[src/rtl/soc_mem_pkg.sv]
`default_nettype none
// ============================================================================
// Module   : soc_mem_pkg
// Brief    : Shared constants, helpers and types for the unified memory port
// Revision : 1.0 - initial release
// ============================================================================
package soc_mem_pkg;

    localparam int MAX_MASTERS = 8;
    localparam int MAX_MEM_LAT = 4;

    // Ceiling log2; returns 0 for value <= 1
    function automatic int clog2(input int value);
        int r;
        r = 0;
        while ((1 << r) < value) r = r + 1;
        return r;
    endfunction

    // Owner field is sized for the largest supported master count
    localparam int c_OWNER_W = clog2(MAX_MASTERS);

    // One entry of the response-tracking pipeline
    typedef struct packed {
        logic                 valid;
        logic [c_OWNER_W-1:0] owner;
        logic                 is_write;
    } trk_entry_t;

endpackage
`default_nettype wire

[src/rtl/rr_arbiter.sv]
`default_nettype none
// ============================================================================
// Module   : rr_arbiter
// Brief    : Combinational round-robin arbiter; grants the first requester at
//            or after the pointer, searching upward with wrap-around
// Revision : 1.0 - initial release
// ============================================================================
module rr_arbiter #(
    parameter int N     = 2,
    parameter int IDX_W = 1
) (
    input  wire logic [N-1:0]     i_req,
    input  wire logic [IDX_W-1:0] i_ptr,
    input  wire logic             i_en,
    output logic      [N-1:0]     o_gnt,
    output logic      [IDX_W-1:0] o_gnt_idx,
    output logic                  o_any_gnt
);

    logic w_found;

    // Two passes: first the masters at or above the pointer, then wrap to the bottom
    always_comb begin
        o_gnt     = '0;
        o_gnt_idx = '0;
        w_found   = 1'b0;
        for (int j = 0; j < N; j++) begin
            if (i_en && !w_found && i_req[j] && (j >= int'(i_ptr))) begin
                o_gnt[j]  = 1'b1;
                o_gnt_idx = IDX_W'(j);
                w_found   = 1'b1;
            end
        end
        for (int j = 0; j < N; j++) begin
            if (i_en && !w_found && i_req[j]) begin
                o_gnt[j]  = 1'b1;
                o_gnt_idx = IDX_W'(j);
                w_found   = 1'b1;
            end
        end
        o_any_gnt = w_found;
    end

endmodule
`default_nettype wire

[src/rtl/soc_mem_arbiter.sv]
`default_nettype none
// ============================================================================
// Module   : soc_mem_arbiter
// Brief    : N-master round-robin front end for one synchronous memory with
//            registered command issue and in-order response tracking
// Revision : 1.0 - initial release
// ============================================================================
module soc_mem_arbiter
    import soc_mem_pkg::*;
#(
    parameter int N_MASTERS = 2,
    parameter int ADDR_W    = 32,
    parameter int DATA_W    = 32,
    parameter int MEM_LAT   = 1
) (
    input  wire logic                          clk,
    input  wire logic                          reset,
    input  wire logic                          ena,
    input  wire logic [N_MASTERS-1:0]          req_valid,
    output logic      [N_MASTERS-1:0]          req_ready,
    input  wire logic [N_MASTERS-1:0]          req_we,
    input  wire logic [N_MASTERS*ADDR_W-1:0]   req_addr,
    input  wire logic [N_MASTERS*DATA_W-1:0]   req_wdata,
    input  wire logic [N_MASTERS*DATA_W/8-1:0] req_be,
    output logic      [N_MASTERS-1:0]          rsp_valid,
    output logic      [DATA_W-1:0]             rsp_rdata,
    output logic                               mem_en,
    output logic                               mem_we,
    output logic      [DATA_W/8-1:0]           mem_be,
    output logic      [ADDR_W-1:0]             mem_addr,
    output logic      [DATA_W-1:0]             mem_wdata,
    input  wire logic [DATA_W-1:0]             mem_rdata
);

    localparam int c_ID_W = (N_MASTERS > 1) ? clog2(N_MASTERS) : 1;
    localparam int c_BE_W = DATA_W / 8;

    logic [c_ID_W-1:0]    r_ptr;
    logic [N_MASTERS-1:0] w_gnt;
    logic [c_ID_W-1:0]    w_gnt_idx;
    logic                 w_any_gnt;
    logic                 w_arb_en;

    logic                 w_sel_we;
    logic [ADDR_W-1:0]    w_sel_addr;
    logic [DATA_W-1:0]    w_sel_wdata;
    logic [c_BE_W-1:0]    w_sel_be;

    logic [c_OWNER_W-1:0] r_cmd_owner;
    trk_entry_t           r_trk [MEM_LAT];
    trk_entry_t           w_exit;
    logic [DATA_W-1:0]    r_rdata_hold;

    // No grants while in reset so nothing transfers that would then be lost
    assign w_arb_en = ena & reset;

    rr_arbiter #(
        .N     (N_MASTERS),
        .IDX_W (c_ID_W)
    ) u_rr_arbiter (
        .i_req     (req_valid),
        .i_ptr     (r_ptr),
        .i_en      (w_arb_en),
        .o_gnt     (w_gnt),
        .o_gnt_idx (w_gnt_idx),
        .o_any_gnt (w_any_gnt)
    );

    assign req_ready = w_gnt;

    // One-hot mux of the winning master's command fields
    always_comb begin
        w_sel_we    = 1'b0;
        w_sel_addr  = '0;
        w_sel_wdata = '0;
        w_sel_be    = '0;
        for (int j = 0; j < N_MASTERS; j++) begin
            if (w_gnt[j]) begin
                w_sel_we    = req_we[j];
                w_sel_addr  = req_addr[j*ADDR_W +: ADDR_W];
                w_sel_wdata = req_wdata[j*DATA_W +: DATA_W];
                w_sel_be    = req_be[j*c_BE_W +: c_BE_W];
            end
        end
    end

    // Register the winning command toward memory and advance the round-robin pointer
    always_ff @(posedge clk) begin
        if (!reset) begin
            r_ptr       <= '0;
            mem_en      <= 1'b0;
            mem_we      <= 1'b0;
            mem_be      <= '0;
            mem_addr    <= '0;
            mem_wdata   <= '0;
            r_cmd_owner <= '0;
        end else begin
            mem_en <= w_any_gnt;
            if (w_any_gnt) begin
                mem_we      <= w_sel_we;
                mem_be      <= w_sel_we ? w_sel_be : {c_BE_W{1'b1}};
                mem_addr    <= w_sel_addr;
                mem_wdata   <= w_sel_wdata;
                r_cmd_owner <= c_OWNER_W'(w_gnt_idx);
                r_ptr       <= (w_gnt_idx == c_ID_W'(N_MASTERS - 1)) ? '0 : w_gnt_idx + 1'b1;
            end else begin
                mem_we <= 1'b0;
                mem_be <= '0;
            end
        end
    end

    // Track each issued command until its memory data returns; reset drops everything in flight
    always_ff @(posedge clk) begin
        if (!reset) begin
            for (int i = 0; i < MEM_LAT; i++) r_trk[i] <= '0;
        end else begin
            r_trk[0] <= '{valid: mem_en, owner: r_cmd_owner, is_write: mem_we};
            for (int i = 1; i < MEM_LAT; i++) r_trk[i] <= r_trk[i-1];
        end
    end

    assign w_exit = r_trk[MEM_LAT-1];

    // Remember the last read data so write acks leave rsp_rdata unchanged
    always_ff @(posedge clk) begin
        if (!reset) begin
            r_rdata_hold <= '0;
        end else if (w_exit.valid && !w_exit.is_write) begin
            r_rdata_hold <= mem_rdata;
        end
    end

    assign rsp_rdata = (w_exit.valid && !w_exit.is_write) ? mem_rdata : r_rdata_hold;

    // Decode the exiting owner into the one-hot response strobe
    always_comb begin
        rsp_valid = '0;
        for (int j = 0; j < N_MASTERS; j++) begin
            rsp_valid[j] = w_exit.valid && (w_exit.owner == c_OWNER_W'(j));
        end
    end

endmodule
`default_nettype wire
[config.mk]
export PLATFORM = ihp-sg13g2
export DESIGN_NAME = soc_mem_arbiter
export DESIGN_NICKNAME = d
export VERILOG_FILES = /design/src/rtl/soc_mem_pkg.sv /design/src/rtl/rr_arbiter.sv /design/src/rtl/soc_mem_arbiter.sv
export SDC_FILE = /design/constraint.sdc
export NUM_CORES = 1
export LEC_CHECK = 0
export ABC_CLOCK_PERIOD_IN_PS = 1600
export BUFFER_PORTS_ARGS = -buffer_cell sg13g2_buf_2
export CORE_ASPECT_RATIO = 2
export CORE_UTILIZATION = 34
export DETAILED_ROUTE_END_ITERATION = 10
export SYNTH_ARGS = -nofsm -noshare
export SYNTH_HDL_FRONTEND = slang
export SYNTH_HIERARCHICAL = 1
export SYNTH_SLANG_ARGS = --single-unit
[constraint.sdc]
create_clock -name clk -period 1.6 [get_ports clk]
set_input_delay 0.08 -clock clk [delete_from_list [all_inputs] [get_ports clk]]
set_output_delay 0.08 -clock clk [all_outputs]
set_load 0.02 [all_outputs]
# Yosys cells after proc, flatten, opt, wreduce, memory -nomap -nowiden
# Memories as Yosys holds them, arrays and structs flattened.
# Cells that the tools add are included.
[op_classes]
add_sub_neg = 1
multipliers = 0
n_div = 0
magnitude_cmp = 1
eq_ne = 1
n_shift = 0
muxes = 24
bitwise_logic = 1
reduce_logical = 18
[op_table]
columns = ["operator", "n"]
rows = [
  ["$mux 32", 5],
  ["$mux 1", 15],
  ["$mux 4", 3],
  ["$logic_and 1x1->1", 11],
  ["$logic_not 1->1", 4],
  ["$eq 3x1->1 const B", 1],
  ["$logic_not 3->1", 1],
  ["$mux 3", 1],
  ["$reduce_or 3->1", 1],
  ["$reduce_and 2->1", 1],
  ["$add 1x1->1 const B", 1],
  ["$and 1x1->1", 1],
  ["$ge 1x1->1 const A", 1],
]
[totals]
register_bits = 104
latch_bits = 0
ram_bits = 3
rom_bits = 0
word_cells = 55
mem_count = 1
[mem_list]
columns = ["memory", "words", "word_bits", "rd", "rd_ports_with_merged_regs", "wr", "line", "rtl"]
rows = [
  ["r_trk", 1, 3, 1, 0, 1, "soc_mem_arbiter.sv:50", "trk_entry_t r_trk [MEM_LAT];"],
]

# Depth between registers and ports, before layout
# Gate-level depths: netlist (run 1).
[logic_depth]
depth_word = 18
mapped_depth = 12
mapped_depth_nobuf = 6

# By module
# Netlist (run 1), hierarchy kept.
[by_module_without_submodules]
columns = ["module", "n_inst", "cells_each", "area_per_inst_um2", "seq_area_each_um2"]
rows = [
  ["soc_mem_arbiter", 1, 441, 8917.2, 5241.8],
  ["rr_arbiter", 1, 8, 59.9, 0.0],
]

# Worst setup path after synthesis (run 1)
# OpenSTA, ideal clock, no wires.
[synth_timing]
path_type = "input-to-reg"
startpoint = "input reset"
endpoint = "register mem_addr[20]"
arrival_ps = 1262
slack_ps = 214
path_stages = 11
n_path_buf = 5
path_cell_list = "buf_2 > buf_8 > buf_1 > and2_1 > nand2_1 > a21oi_1 > nor2b_1 > buf_4 > buf_8 > a22oi_1 > a21oi_1"
[synth_lines]
columns = ["item", "line", "rtl"]
rows = [
  ["start: declaration", "soc_mem_arbiter.sv:17", "input wire logic reset,"],
  ["$and 1x1->1 (*)", "soc_mem_arbiter.sv:55", "assign w_arb_en = ena & reset;"],
  ["named net w_arb_en", "soc_mem_arbiter.sv:42", "logic w_arb_en;"],
  ["$logic_and 1x1->1 (2 in series)", "rr_arbiter.sv:28", "if (i_en && !w_found && i_req[j] && (j >= int'(i_ptr))) begin"],
  ["$mux 1", "rr_arbiter.sv:28", ""],
  ["$logic_not 1->1", "rr_arbiter.sv:28", ""],
  ["$logic_and 1x1->1 (2 in series)", "rr_arbiter.sv:28", ""],
  ["$mux 1", "rr_arbiter.sv:28", ""],
  ["$logic_not 1->1", "rr_arbiter.sv:35", "if (i_en && !w_found && i_req[j]) begin"],
  ["$logic_and 1x1->1 (2 in series)", "rr_arbiter.sv:35", ""],
  ["$mux 1 (*)", "rr_arbiter.sv:35", ""],
  ["named net req_ready[0]", "soc_mem_arbiter.sv:20", "output logic [N_MASTERS-1:0] req_ready,"],
  ["$mux 32 (*) (2 in series)", "soc_mem_arbiter.sv:78", "if (w_gnt[j]) begin"],
  ["end signal: assignment", "soc_mem_arbiter.sv:102", "mem_addr <= w_sel_addr;"],
  ["end: declaration", "soc_mem_arbiter.sv:30", "output logic [ADDR_W-1:0] mem_addr,"],
]
# The timed path passes the listed nets; every way through them passes the cells marked *.
# A chain may end at the register's enable or synchronous reset.

# Worst setup path in the final report (run 1)
[layout_timing]
startpoint = "register r_ptr"
endpoint = "register mem_addr[2]"
[layout_between]
elab_chain_len = 16
[layout_lines]
columns = ["item", "line", "rtl"]
rows = [
  ["start: declaration", "soc_mem_arbiter.sv:38", "logic [c_ID_W-1:0] r_ptr;"],
  ["start signal: assignment", "soc_mem_arbiter.sv:105", "r_ptr <= (w_gnt_idx == c_ID_W'(N_MASTERS - 1)) ? '0 : w_gnt_idx + 1'b1;"],
  ["$ge 1x1->1 (*)", "rr_arbiter.sv:28", ""],
  ["$logic_and 1x1->1 (*)", "rr_arbiter.sv:28", ""],
  ["$mux 1 (*)", "rr_arbiter.sv:28", ""],
  ["$logic_not 1->1", "rr_arbiter.sv:28", ""],
  ["$logic_and 1x1->1 (2 in series)", "rr_arbiter.sv:28", ""],
  ["$mux 1", "rr_arbiter.sv:28", ""],
  ["$logic_not 1->1", "rr_arbiter.sv:35", ""],
  ["$logic_and 1x1->1 (2 in series)", "rr_arbiter.sv:35", ""],
  ["$mux 1", "rr_arbiter.sv:35", ""],
  ["$logic_not 1->1", "rr_arbiter.sv:35", ""],
  ["$logic_and 1x1->1 (2 in series)", "rr_arbiter.sv:35", ""],
  ["$mux 1", "rr_arbiter.sv:35", ""],
  ["$mux 32", "soc_mem_arbiter.sv:78", ""],
]
# Mark *: on every way between the ends. The rest lies on a longest branch, timed or not.

==> results.txt, run 1 <==
Status: complete, but fails checks
Failing checks: max-fanout violations
Dpl ws: 194.6 ps
Area growth syn-to-layout: 57.10%
Clock root cell: buf_8
Power per Cell Area: 479.7 nW/µm²
Highest-count cells in the layout ignoring fill and taps: 296 x buf_2, 107 x dfrbpq_1, 107 x tiehi
Cells after Synth: 449
Final worst setup slack: 89.67 ps
Crit-path max FO: 8
Switch share: 17.02%
Mapped Area: 8979 µm²
Most common cell after layout, fill and taps aside: buf_2
CP Capture Type: flip-flop
Max-fanout violation count: 1
Share of cells above drive strength 1: 37.45%
Final hold viol count: 0
Critical path launch point: r_ptr
Count of final max-slew check failures: 0
Synth warn: 4
Sequential-to-total area share from yosys stat: 58.39%
Yosys cell types: 20
Core Region: 25910 µm²
Startpoint types: flip-flop
Max VDD drop: 7465 µV
N_taps: 0
Site Rows: 60
Clock network fraction of total power: 33.8%
IO Pins: 281
Flops & latches, synth: 107
Relative slew margins: 89.11%
RSZ-0062 raised after global routing: true
Period utilisation layout: 94.40%
Least-Margin Pin Slew: 273.0 ps
Via-to-Cell Ratio: 5.212
Final Total Pwr: 6.767 mW
Initial DRC count: 272
Required time of the critical path: 1770 ps
Achievable Freq: 0.6621 GHz
Largest net degree at the start of global routing: 17
Max clock buf depth: 2
Initial antenna violation count: 0
Fin nets: 1120
Total grt overflow: 0
Die height: 264.8 µm
GRT Util Overall: 8.694%
Reg2reg path depth: 8
Logic pwr share: 10.1%
CTS H-Tree Depth: 4
Crit path arrival time: 1680 ps
Drt total wl: 25770 µm
Flop pwr share: 56.1%
Crit path kind: reg -> reg
Min-delay src: req_we[1]
DR WL/cell: 27.18 µm
Vias in the first global route: 5218
Worst-path clk slew: 30 ps
TritonCTS Buffers: 17
DRC: 0
CTS tree: done
Buffers on Ports: 280
Sinks on Clock Net: 107
Clock skew: 5.023 ps
Final TNS setup: 0 ps
Average footprint of a synthesized cell: 20.00 µm²
Max_cap viols: 0
RePlAce Congestion: 0.6313
HP Class: in -> reg
Starting Density: 34.66%
Layout Utilization: 54.45%
Psw: 1.151 mW
Leak: 842.9 nW
HPWL Detailed: 20630 µm
Final number of setup-violating endpoints: 0
Die area: 39700 µm²
Antenna Nets Post-Route: 0
DR vias: 4941
Antenna Cells: 0
Worst hold slack: 11.81 ps
Int Pwr: 5.614 mW
Period minus WS final: 1510 ps
Reg2Reg Launch Point: r_ptr
Die Width: 149.9 µm
Worst-Skew Late Latency: 300 ps
DR pass1 iterations: 4
Hold path depth: 3
First-pass GRT wire length: 37900 µm
-- flip-flops by register name, indices dropped and copies added (netlist names) --
signal / cells
mem_addr: 32
mem_wdata: 32
r_rdata_hold: 32
mem_be: 4
r_trk: 3
mem_en: 1
mem_we: 1
r_cmd_owner: 1
r_ptr: 1
-- worst paths after layout --
kind / to / slack, ps
min: mem_we / 10
max: mem_addr[2] / 90
max reg2reg: mem_addr[2] / 90
min reg2reg: r_trk[0][1] / 270
-- power groups by stage --
stage,clock (mW),sequential [mW],combinational [mW]
finish,2.29,3.80,0.681
global route,2.44,3.80,0.742
CTS,2.34,3.80,0.673
detailed placement,0,3.83,0.587
global placement,0,3.83,0.585
floorplan,0,3.88,0.235
-- critical path, stage by stage, from the launching register on --
cell           delay [ps]
dfrbpq_1              210
inv_1                  40
a21oi_1               110
buf_2                 170
buf_2                 160
buf_2                 130
a22oi_1                90
dlygate4sd3_1         410
a21oi_1                70
-- area by class of cell --
cell class,instances,area (µm²)
Timing Repair Buffer,417,4195
Fill cell,1426,11800
Inverter,4,21.77
Sequential cell,107,5242
Tie cell,107,776.6
Multi-Input combinational cell,291,3095
Clock inverter,5,27.22
Clock buffer,17,749.3
-- layer usage --
metal	track usage (%)	routed length, µm	vias to the layer above
Metal5	0	13	-
Metal4	0.09022	632	2
Metal3	14.96	12830	123
Metal2	20.14	12290	2215
Metal1	-	-	2601
-- Yosys cell counts (all sizes together) --
library cell / number / area, µm²
a21oi: 69 / 626.0
a22oi: 64 / 694.3
and2: 37 / 335.7
buf: 46 / 620.5
dfrbpq: 107 / 5242
inv: 4 / 21.77
mux2: 32 / 638.7
nand2: 5 / 36.29
nand2b: 3 / 27.22
nand3b: 1 / 12.70
nor2: 8 / 58.06
nor2b: 3 / 30.84
nor3: 4 / 36.29
o21ai: 65 / 589.7
tiehi: 1 / 7.258
-- per-stage QoR --
stage / area (µm²) / instances
final: 14110 / 948
after CTS: 14090 / 948
after detailed placement: 12350 / 867
after global placement: 12350 / 867
after floorplan: 9749 / 555
after global routing: 14110 / 948
-- kinds of logic after synthesis --
family	Yosys count	share of synthesized area (%)
compound gates	198	21.28
mux	32	7.114
other cells	1	0.08085
buf+inv	50	7.155
flops	107	58.39
simple gates	61	5.983
-- what timing repair did --
action	in CTS	in global routing
hold buffers	59	0
hold endpoints to repair	42	0
setup buffers	0	0
gates resized for setup	0	7
endpoints found under the setup margin	0	7
No activity file was read; power rests on OpenSTA's default activity.
==> inputs of run 2 (changes only) <==
--- a/config.mk
+++ b/config.mk
@@ -5,11 +5,12 @@
 export SDC_FILE = /design/constraint.sdc
 export NUM_CORES = 1
 export LEC_CHECK = 0
-export ABC_CLOCK_PERIOD_IN_PS = 1600
+export ABC_CLOCK_PERIOD_IN_PS = 1900
 export BUFFER_PORTS_ARGS = -buffer_cell sg13g2_buf_2
 export CORE_ASPECT_RATIO = 2
 export CORE_UTILIZATION = 34
 export DETAILED_ROUTE_END_ITERATION = 10
+export SLEW_MARGIN = 20
 export SYNTH_ARGS = -nofsm -noshare
 export SYNTH_HDL_FRONTEND = slang
 export SYNTH_HIERARCHICAL = 1
==> constraint.sdc (replaced) <==
create_clock -name clk -period 1.9 [get_ports clk]
set_input_delay 0.095 -clock clk [delete_from_list [all_inputs] [get_ports clk]]
set_output_delay 0.095 -clock clk [all_outputs]
set_load 0.02 [all_outputs]
==> run 2 against run 1 <==
Sequential share of layout area grew 2.4 points. Clock power decreased by 17%. Die area is the same. Cell count is 5.4% lower. Count of clock-buffer cells in the layout stayed put. Non-clock buffer count shrank 51. Routed wire length shrank 5.7%. Critical endpoint is now mem_be[2]. The run still ends with max-fanout violations unresolved.
==> results.txt, run 2 (synthesized netlist as in run 1, its figures left out) <==
Sinks on Clock Net: 107 (unchanged)
Least-Margin Pin Slew: 236.6 ps (was 273.0 ps)
CTS H-Tree Depth: 4 (unchanged)
RSZ-0062 raised after global routing: false (was true)
Max-fanout violation count: 1 (unchanged)
Crit path arrival time: 1940 ps (was 1680 ps)
Max VDD drop: 5237 µV (was 7465 µV)
N_taps: 0 (unchanged)
Most common cell after layout, fill and taps aside: buf_2 (unchanged)
Final number of setup-violating endpoints: 0 (unchanged)
Drt total wl: 24310 µm (was 25770 µm)
Status: complete, but fails checks (unchanged)
Final TNS setup: 0 ps (unchanged)
First-pass GRT wire length: 35220 µm (was 37900 µm)
Via-to-Cell Ratio: 5.144 (was 5.212)
Clock skew: 3.000 ps (was 5.023 ps)
Worst path slowest cell: dlygate4sd3_1 (unchanged)
TritonCTS Buffers: 17 (unchanged)
Reg2Reg Launch Point: r_ptr (unchanged)
Worst hold slack: 15.66 ps (was 11.81 ps)
Final Total Pwr: 5.613 mW (was 6.767 mW)
Clock root cell: buf_8 (unchanged)
Crit-path max FO: 8 (unchanged)
Core Region: 25910 µm² (unchanged)
Metal3 wire len: 12640 µm (was 12830 µm)
Power per Cell Area: 423.2 nW/µm² (was 479.7 nW/µm²)
Required time of the critical path: 2070 ps (was 1770 ps)
Final worst setup slack: 135.2 ps (was 89.67 ps)
Worst path cell trace: dlygate4sd3_1 > buf_2 > and2_1 > nand2_1 > a21oi_1 > buf_1 > buf_1 > nand2_1 > nor2_1 > nor3_1 > dlygate4sd3_1 (was inv_1 > a21oi_1 > buf_2 > buf_2 > buf_2 > a22oi_1 > dlygate4sd3_1 > a21oi_1)
Footprint of the multi-input gates: 3088 µm² (was 3095 µm²)
Layout Cell Area excl Fill: 13270 µm² (was 14110 µm²)
CP max stage delay: 390 ps (was 410 ps)
RePlAce Congestion: 0.6441 (was 0.6313)
Psw: 0.9397 mW (was 1.151 mW)
Dpl ws: 423.9 ps (was 194.6 ps)
Crit path to: mem_be[2] (was mem_addr[2])
Achievable Freq: 0.5666 GHz
Layout Utilization: 51.20% (was 54.45%)
Antenna Nets Post-Route: 0 (unchanged)
Startpoint types: input port (was flip-flop)
DR pass1 iterations: 4 (unchanged)
Switch share: 16.74% (was 17.02%)
DP Cell Count: 854 (was 867)
DR WL/cell: 27.10 µm (was 27.18 µm)
Int Pwr: 4.673 mW (was 5.614 mW)
Max_cap viols: 0 (unchanged)
Period utilisation layout: 92.88%
Clock network fraction of total power: 34.0% (was 33.8%)
HPWL Detailed: 20300 µm (was 20630 µm)
Fin nets: 1069 (was 1120)
Critical path launch point: reset (was r_ptr)
Area growth syn-to-layout: 47.73% (was 57.10%)
DR vias: 4614 (was 4941)
Period minus WS final: 1765 ps
Vias in the first global route: 4934 (was 5218)
Highest-count cells in the layout ignoring fill and taps: 283 x buf_2, 107 x dfrbpq_1, 107 x tiehi (was 296 x buf_2, 107 x dfrbpq_1, 107 x tiehi)
Die area: 39700 µm² (unchanged)
Failing checks: max-fanout violations (unchanged)
Initial DRC count: 226 (was 272)
DRC: 0 (unchanged)
Share of cells above drive strength 1: 37.12% (was 37.45%)
Relative slew margins: 90.56% (was 89.11%)
Site Rows: 60 (unchanged)
Final hold viol count: 0 (unchanged)
HP Class: in -> reg (unchanged)
Largest regs: mem_addr: 32 flops, mem_wdata: 32 flops, r_rdata_hold: 32 flops (unchanged)
Reg-to-reg critical path endpoint: mem_be[2] (was mem_addr[2])
Metal2 Routed Length: 11440 µm (was 12290 µm)
Count of final max-slew check failures: 0 (unchanged)
IO Pins: 281 (unchanged)
Total grt overflow: 0 (unchanged)
Leak: 871.5 nW (was 842.9 nW)
Worst-Skew Late Latency: 290 ps (was 300 ps)
Detail Route Metal4 WL: 226 µm (was 632 µm)
GRT Util Overall: 8.087% (was 8.694%)
R2R setup slack: 350 ps (was 90 ps)
Die Width: 149.9 µm (unchanged)
Flop pwr share: 57.0% (was 56.1%)
CTS tree: done (unchanged)
Post-route insts no fill: 897 (was 948)
Reg2reg path depth: 8 (unchanged)
Crit path kind: in -> reg (was reg -> reg)
Logic pwr share: 9.0% (was 10.1%)
Largest net degree at the start of global routing: 17 (unchanged)
CP Capture Type: flip-flop (unchanged)
Buffers on Ports: 280 (unchanged)
Worst-path clk slew: 30 ps (about the same)
Starting Density: 34.66% (unchanged)
Reg area: 5242 µm² (unchanged)
Post-DP Area: 12150 µm² (was 12350 µm²)
Die height: 264.8 µm (unchanged)
Filler Cells Inserted: 1490 (was 1426)
Antenna Cells: 0 (unchanged)
Post-CTS Setup Inserts: 0 (unchanged)
Initial antenna violation count: 0 (unchanged)
Max clock buf depth: 2 (unchanged)
run 2: changes by cell type in the layout (fill, tap and decap cells not counted), moves of 2 or more:
cell	previous run	this run
dlygate4sd3_1	59	21
buf_2	296	283
buf_1	55	62
buf_8	6	1
buf_4	2	0
run 2: what timing repair did:
item / CTS / global route
endpoints found under the hold margin: 20 / 0
hold buffers: 21 / 0
gates resized for setup: 0 / 0
run 2: worst min-delay path by stage:
| stage | startpoint | endpoint | slack [ps] | cells past startpoint |
|---|---|---|---|---|
| after global placement | mem_en | r_trk[0][2] | 270 | 1 |
| after global routing | req_wdata[6] | mem_wdata[6] | 2 | 3 |
| final | req_addr[13] | mem_addr[13] | 20 | 3 |
| after CTS | req_wdata[24] | mem_wdata[24] | 0.07 | 3 |
| after floorplan | req_be[4] | mem_be[0] | 210 | 2 |
| after detailed placement | r_cmd_owner[0] | r_trk[0][1] | 270 | 1 |
run 2: metal layers:
| layer | track usage [%] | part of all wire [%] |
|---|---|---|
| Metal3 | 14.80 | 52 |
| Metal5 | 0 | 0 |
| Metal4 | 0 | 0.93 |
| Metal2 | 17.72 | 47 |
run 2: cell type report:
| class | count | area share (%) |
|---|---|---|
| inverters | 4 | 0.1641 |
| multi-input cells | 291 | 23.28 |
| repair buffers | 366 | 25.33 |
| clock buffers | 17 | 5.649 |
| tie cells | 107 | 5.854 |
| clock inverters | 5 | 0.2052 |
| flip-flops and latches | 107 | 39.52 |
run 2: worst max-delay path, delay by kind of cell:
kind                   cells  cell delay, ps
AOI/OAI and AO/OA          1             130
buffers and inverters      5            1220
and+or+nand+nor            5             480
run 2: power groups by stage:
| stage | Sequential (mW) | Clock (mW) | Combinational [mW] |
|---|---|---|---|
| final | 3.20 | 1.91 | 0.506 |
| after global routing | 3.20 | 2.03 | 0.554 |
| after CTS | 3.20 | 1.96 | 0.505 |
| after detailed placement | 3.23 | 0 | 0.477 |
| after global placement | 3.22 | 0 | 0.476 |
| after floorplan | 3.26 | 0 | 0.198 |
==> inputs of run 3 (changes only) <==
--- a/config.mk
+++ b/config.mk
@@ -10,6 +10,7 @@
 export CORE_ASPECT_RATIO = 2
 export CORE_UTILIZATION = 34
 export DETAILED_ROUTE_END_ITERATION = 10
+export RECOVER_POWER = 25
 export SLEW_MARGIN = 20
 export SYNTH_ARGS = -nofsm -noshare
 export SYNTH_HDL_FRONTEND = slang
==> run 3 against run 2 <==
The flow still finishes with violations (max-fanout violations). Sequential share of layout area increased by 0.29 points. Worst setup slack got worse by 7.0 ps. Cell count unchanged. Sequential power about the same. Critical path depth unchanged. Utilization decreased by 0.37 points. First-iteration DRC count increased by 14%. Combinational power decreased by 2%. Die area unchanged. Worst hold slack about the same. Critical endpoint unchanged. Highest routed layer unchanged.
==> results.txt, run 3 (synthesized netlist as in run 1, its figures left out) <==
Status: complete, but fails checks (unchanged)
Failing checks: max-fanout violations (unchanged)
Metal2 Routed Length: 11230 µm (was 11440 µm)
Max VDD drop: 6908 µV (was 5237 µV)
Drt total wl: 24230 µm (was 24310 µm)
Period minus WS final: 1772 ps (was 1765 ps)
N_taps: 0 (unchanged)
Period utilisation layout: 93.25% (was 92.88%)
Highest-count cells in the layout ignoring fill and taps: 230 x buf_2, 115 x buf_1, 107 x dfrbpq_1, 107 x tiehi, 69 x a21oi_1 (was 283 x buf_2, 107 x dfrbpq_1, 107 x tiehi)
Vias in the first global route: 4934 (unchanged)
Crit path arrival time: 1940 ps (about the same)
Count of final max-slew check failures: 0 (unchanged)
Startpoint types: input port (unchanged)
Initial DRC count: 257 (was 226)
Buffers on Ports: 280 (unchanged)
Post-DP Area: 12150 µm² (unchanged)
Detail Route Metal4 WL: 332 µm (was 226 µm)
Relative slew margins: 90.60% (was 90.56%)
Max clock buf depth: 2 (unchanged)
Clock root cell: buf_8 (unchanged)
Core Region: 25910 µm² (unchanged)
Power per Cell Area: 425.3 nW/µm² (was 423.2 nW/µm²)
DR pass1 iterations: 4 (unchanged)
Antenna Nets Post-Route: 0 (unchanged)
Reg-to-reg critical path endpoint: mem_be[2] (unchanged)
TritonCTS Buffers: 17 (unchanged)
Die Width: 149.9 µm (unchanged)
Fin nets: 1069 (unchanged)
GRT Util Overall: 8.087% (unchanged)
Final number of setup-violating endpoints: 0 (unchanged)
Final TNS setup: 0 ps (unchanged)
Largest regs: mem_addr: 32 flops, mem_wdata: 32 flops, r_rdata_hold: 32 flops (unchanged)
Share of cells above drive strength 1: 31.22% (was 37.12%)
Final hold viol count: 0 (unchanged)
Die height: 264.8 µm (unchanged)
Sinks on Clock Net: 107 (unchanged)
Reg2reg path depth: 8 (unchanged)
RSZ-0062 raised after global routing: false (unchanged)
Crit path kind: in -> reg (unchanged)
DRC: 0 (unchanged)
RePlAce Congestion: 0.6441 (unchanged)
Hold path depth: 3 (unchanged)
Worst-path clk slew: 30 ps (about the same)
Achievable Freq: 0.5644 GHz (was 0.5666 GHz)
Max-fanout violation count: 1 (unchanged)
CP Capture Type: flip-flop (unchanged)
Least-Margin Pin Slew: 235.8 ps (was 236.6 ps)
Antenna Cells: 0 (unchanged)
HP Class: in -> reg (unchanged)
Initial antenna violation count: 0 (unchanged)
CTS H-Tree Depth: 4 (unchanged)
Area growth syn-to-layout: 46.66% (was 47.73%)
R2R setup slack: 340 ps (was 350 ps)
Clock skew: 2.885 ps (was 3.000 ps)
Layout Cell Area excl Fill: 13170 µm² (was 13270 µm²)
DR WL/cell: 27.01 µm (was 27.10 µm)
Metal3 wire len: 12670 µm (was 12640 µm)
HPWL Detailed: 20300 µm (unchanged)
IO Pins: 281 (unchanged)
Reg2Reg Launch Point: r_ptr (unchanged)
Most common cell after layout, fill and taps aside: buf_2 (unchanged)
Total grt overflow: 0 (unchanged)
Required time of the critical path: 2070 ps (about the same)
Die area: 39700 µm² (unchanged)
Site Rows: 60 (unchanged)
Starting Density: 34.66% (unchanged)
CTS tree: done (unchanged)
Worst-Skew Late Latency: 290 ps (about the same)
Largest net degree at the start of global routing: 17 (unchanged)
Max_cap viols: 0 (unchanged)
Min-delay src: req_wdata[22] (was req_addr[13])
DR vias: 4609 (was 4614)
Hold endpoint: mem_wdata[22] (was mem_addr[13])
Via-to-Cell Ratio: 5.138 (was 5.144)
Crit-path max FO: 8 (unchanged)
First-pass GRT wire length: 35220 µm (unchanged)
Leak: 869.4 nW (was 871.5 nW)
## run 3: changes by cell type in the layout (fill, tap and decap cells not counted)
cell and change:
buf_2 -53, buf_1 +53
## run 3: how the worst max path moves through the flow
stage,slack [ps],to,from,depth (start not counted)
floorplan,500,mem_addr[20],reset,11
global placement,500,mem_addr[15],reset,9
detailed placement,420,mem_addr[31],reset,9
CTS,200,mem_be[1],reset,11
global route,20,mem_be[2],reset,11
finish,130,mem_be[2],reset,11
## run 3: worst max-delay path: stages
cell and delay (ps):
dlygate4sd3_1 350, buf_2 120, and2_1 130, nand2_1 50, a21oi_1 130, buf_1 200
buf_1 170, nand2_1 160, nor2_1 80, nor3_1 60, dlygate4sd3_1 390
## run 3: metal layers
| layer | part of all wire [%] | up-vias | track usage [%] |
|---|---|---|---|
| Metal4 | 1.4 | 0 | 0 |
| Metal1 | - | 2505 | - |
| Metal2 | 46 | 2039 | 17.72 |
| Metal3 | 52 | 65 | 14.80 |
| Metal5 | 0 | - | 0 |
## run 3: final cells by class
class	count	area, µm²
clock buffer	17	749.3
clock inverter	5	27.22
fill	1517	12740
inverter	4	21.77
multi-input combinational	291	3088
sequential	107	5242
tie	107	776.6
timing repair buffer	366	3264
## run 3: what timing repair did
action / in CTS / in global routing
hold buffers: 21 / 0
gates resized for setup: 0 / 0
hold endpoints to repair: 20 / 0
setup buffers: 0 / 0
## run 3: where the power goes
part | switching [mW] | internal, mW
combinational | 0.267 | 0.226
sequential | 0.0302 | 3.17
clock | 0.642 | 1.27
## run 3: through the flow
stage	util [%]	instances	total power, mW	hold slack, ps	setup WS, ps
floorplan	-	555	3.462	212.6	499.0
global placement	46.88	854	3.700	270.3	499.9
detailed placement	46.88	854	3.704	268.6	423.9
CTS	51.20	897	5.664	0.07244	195.6
global route	50.83	897	5.776	1.783	22.66
finish	50.83	897	5.601	16.05	128.2
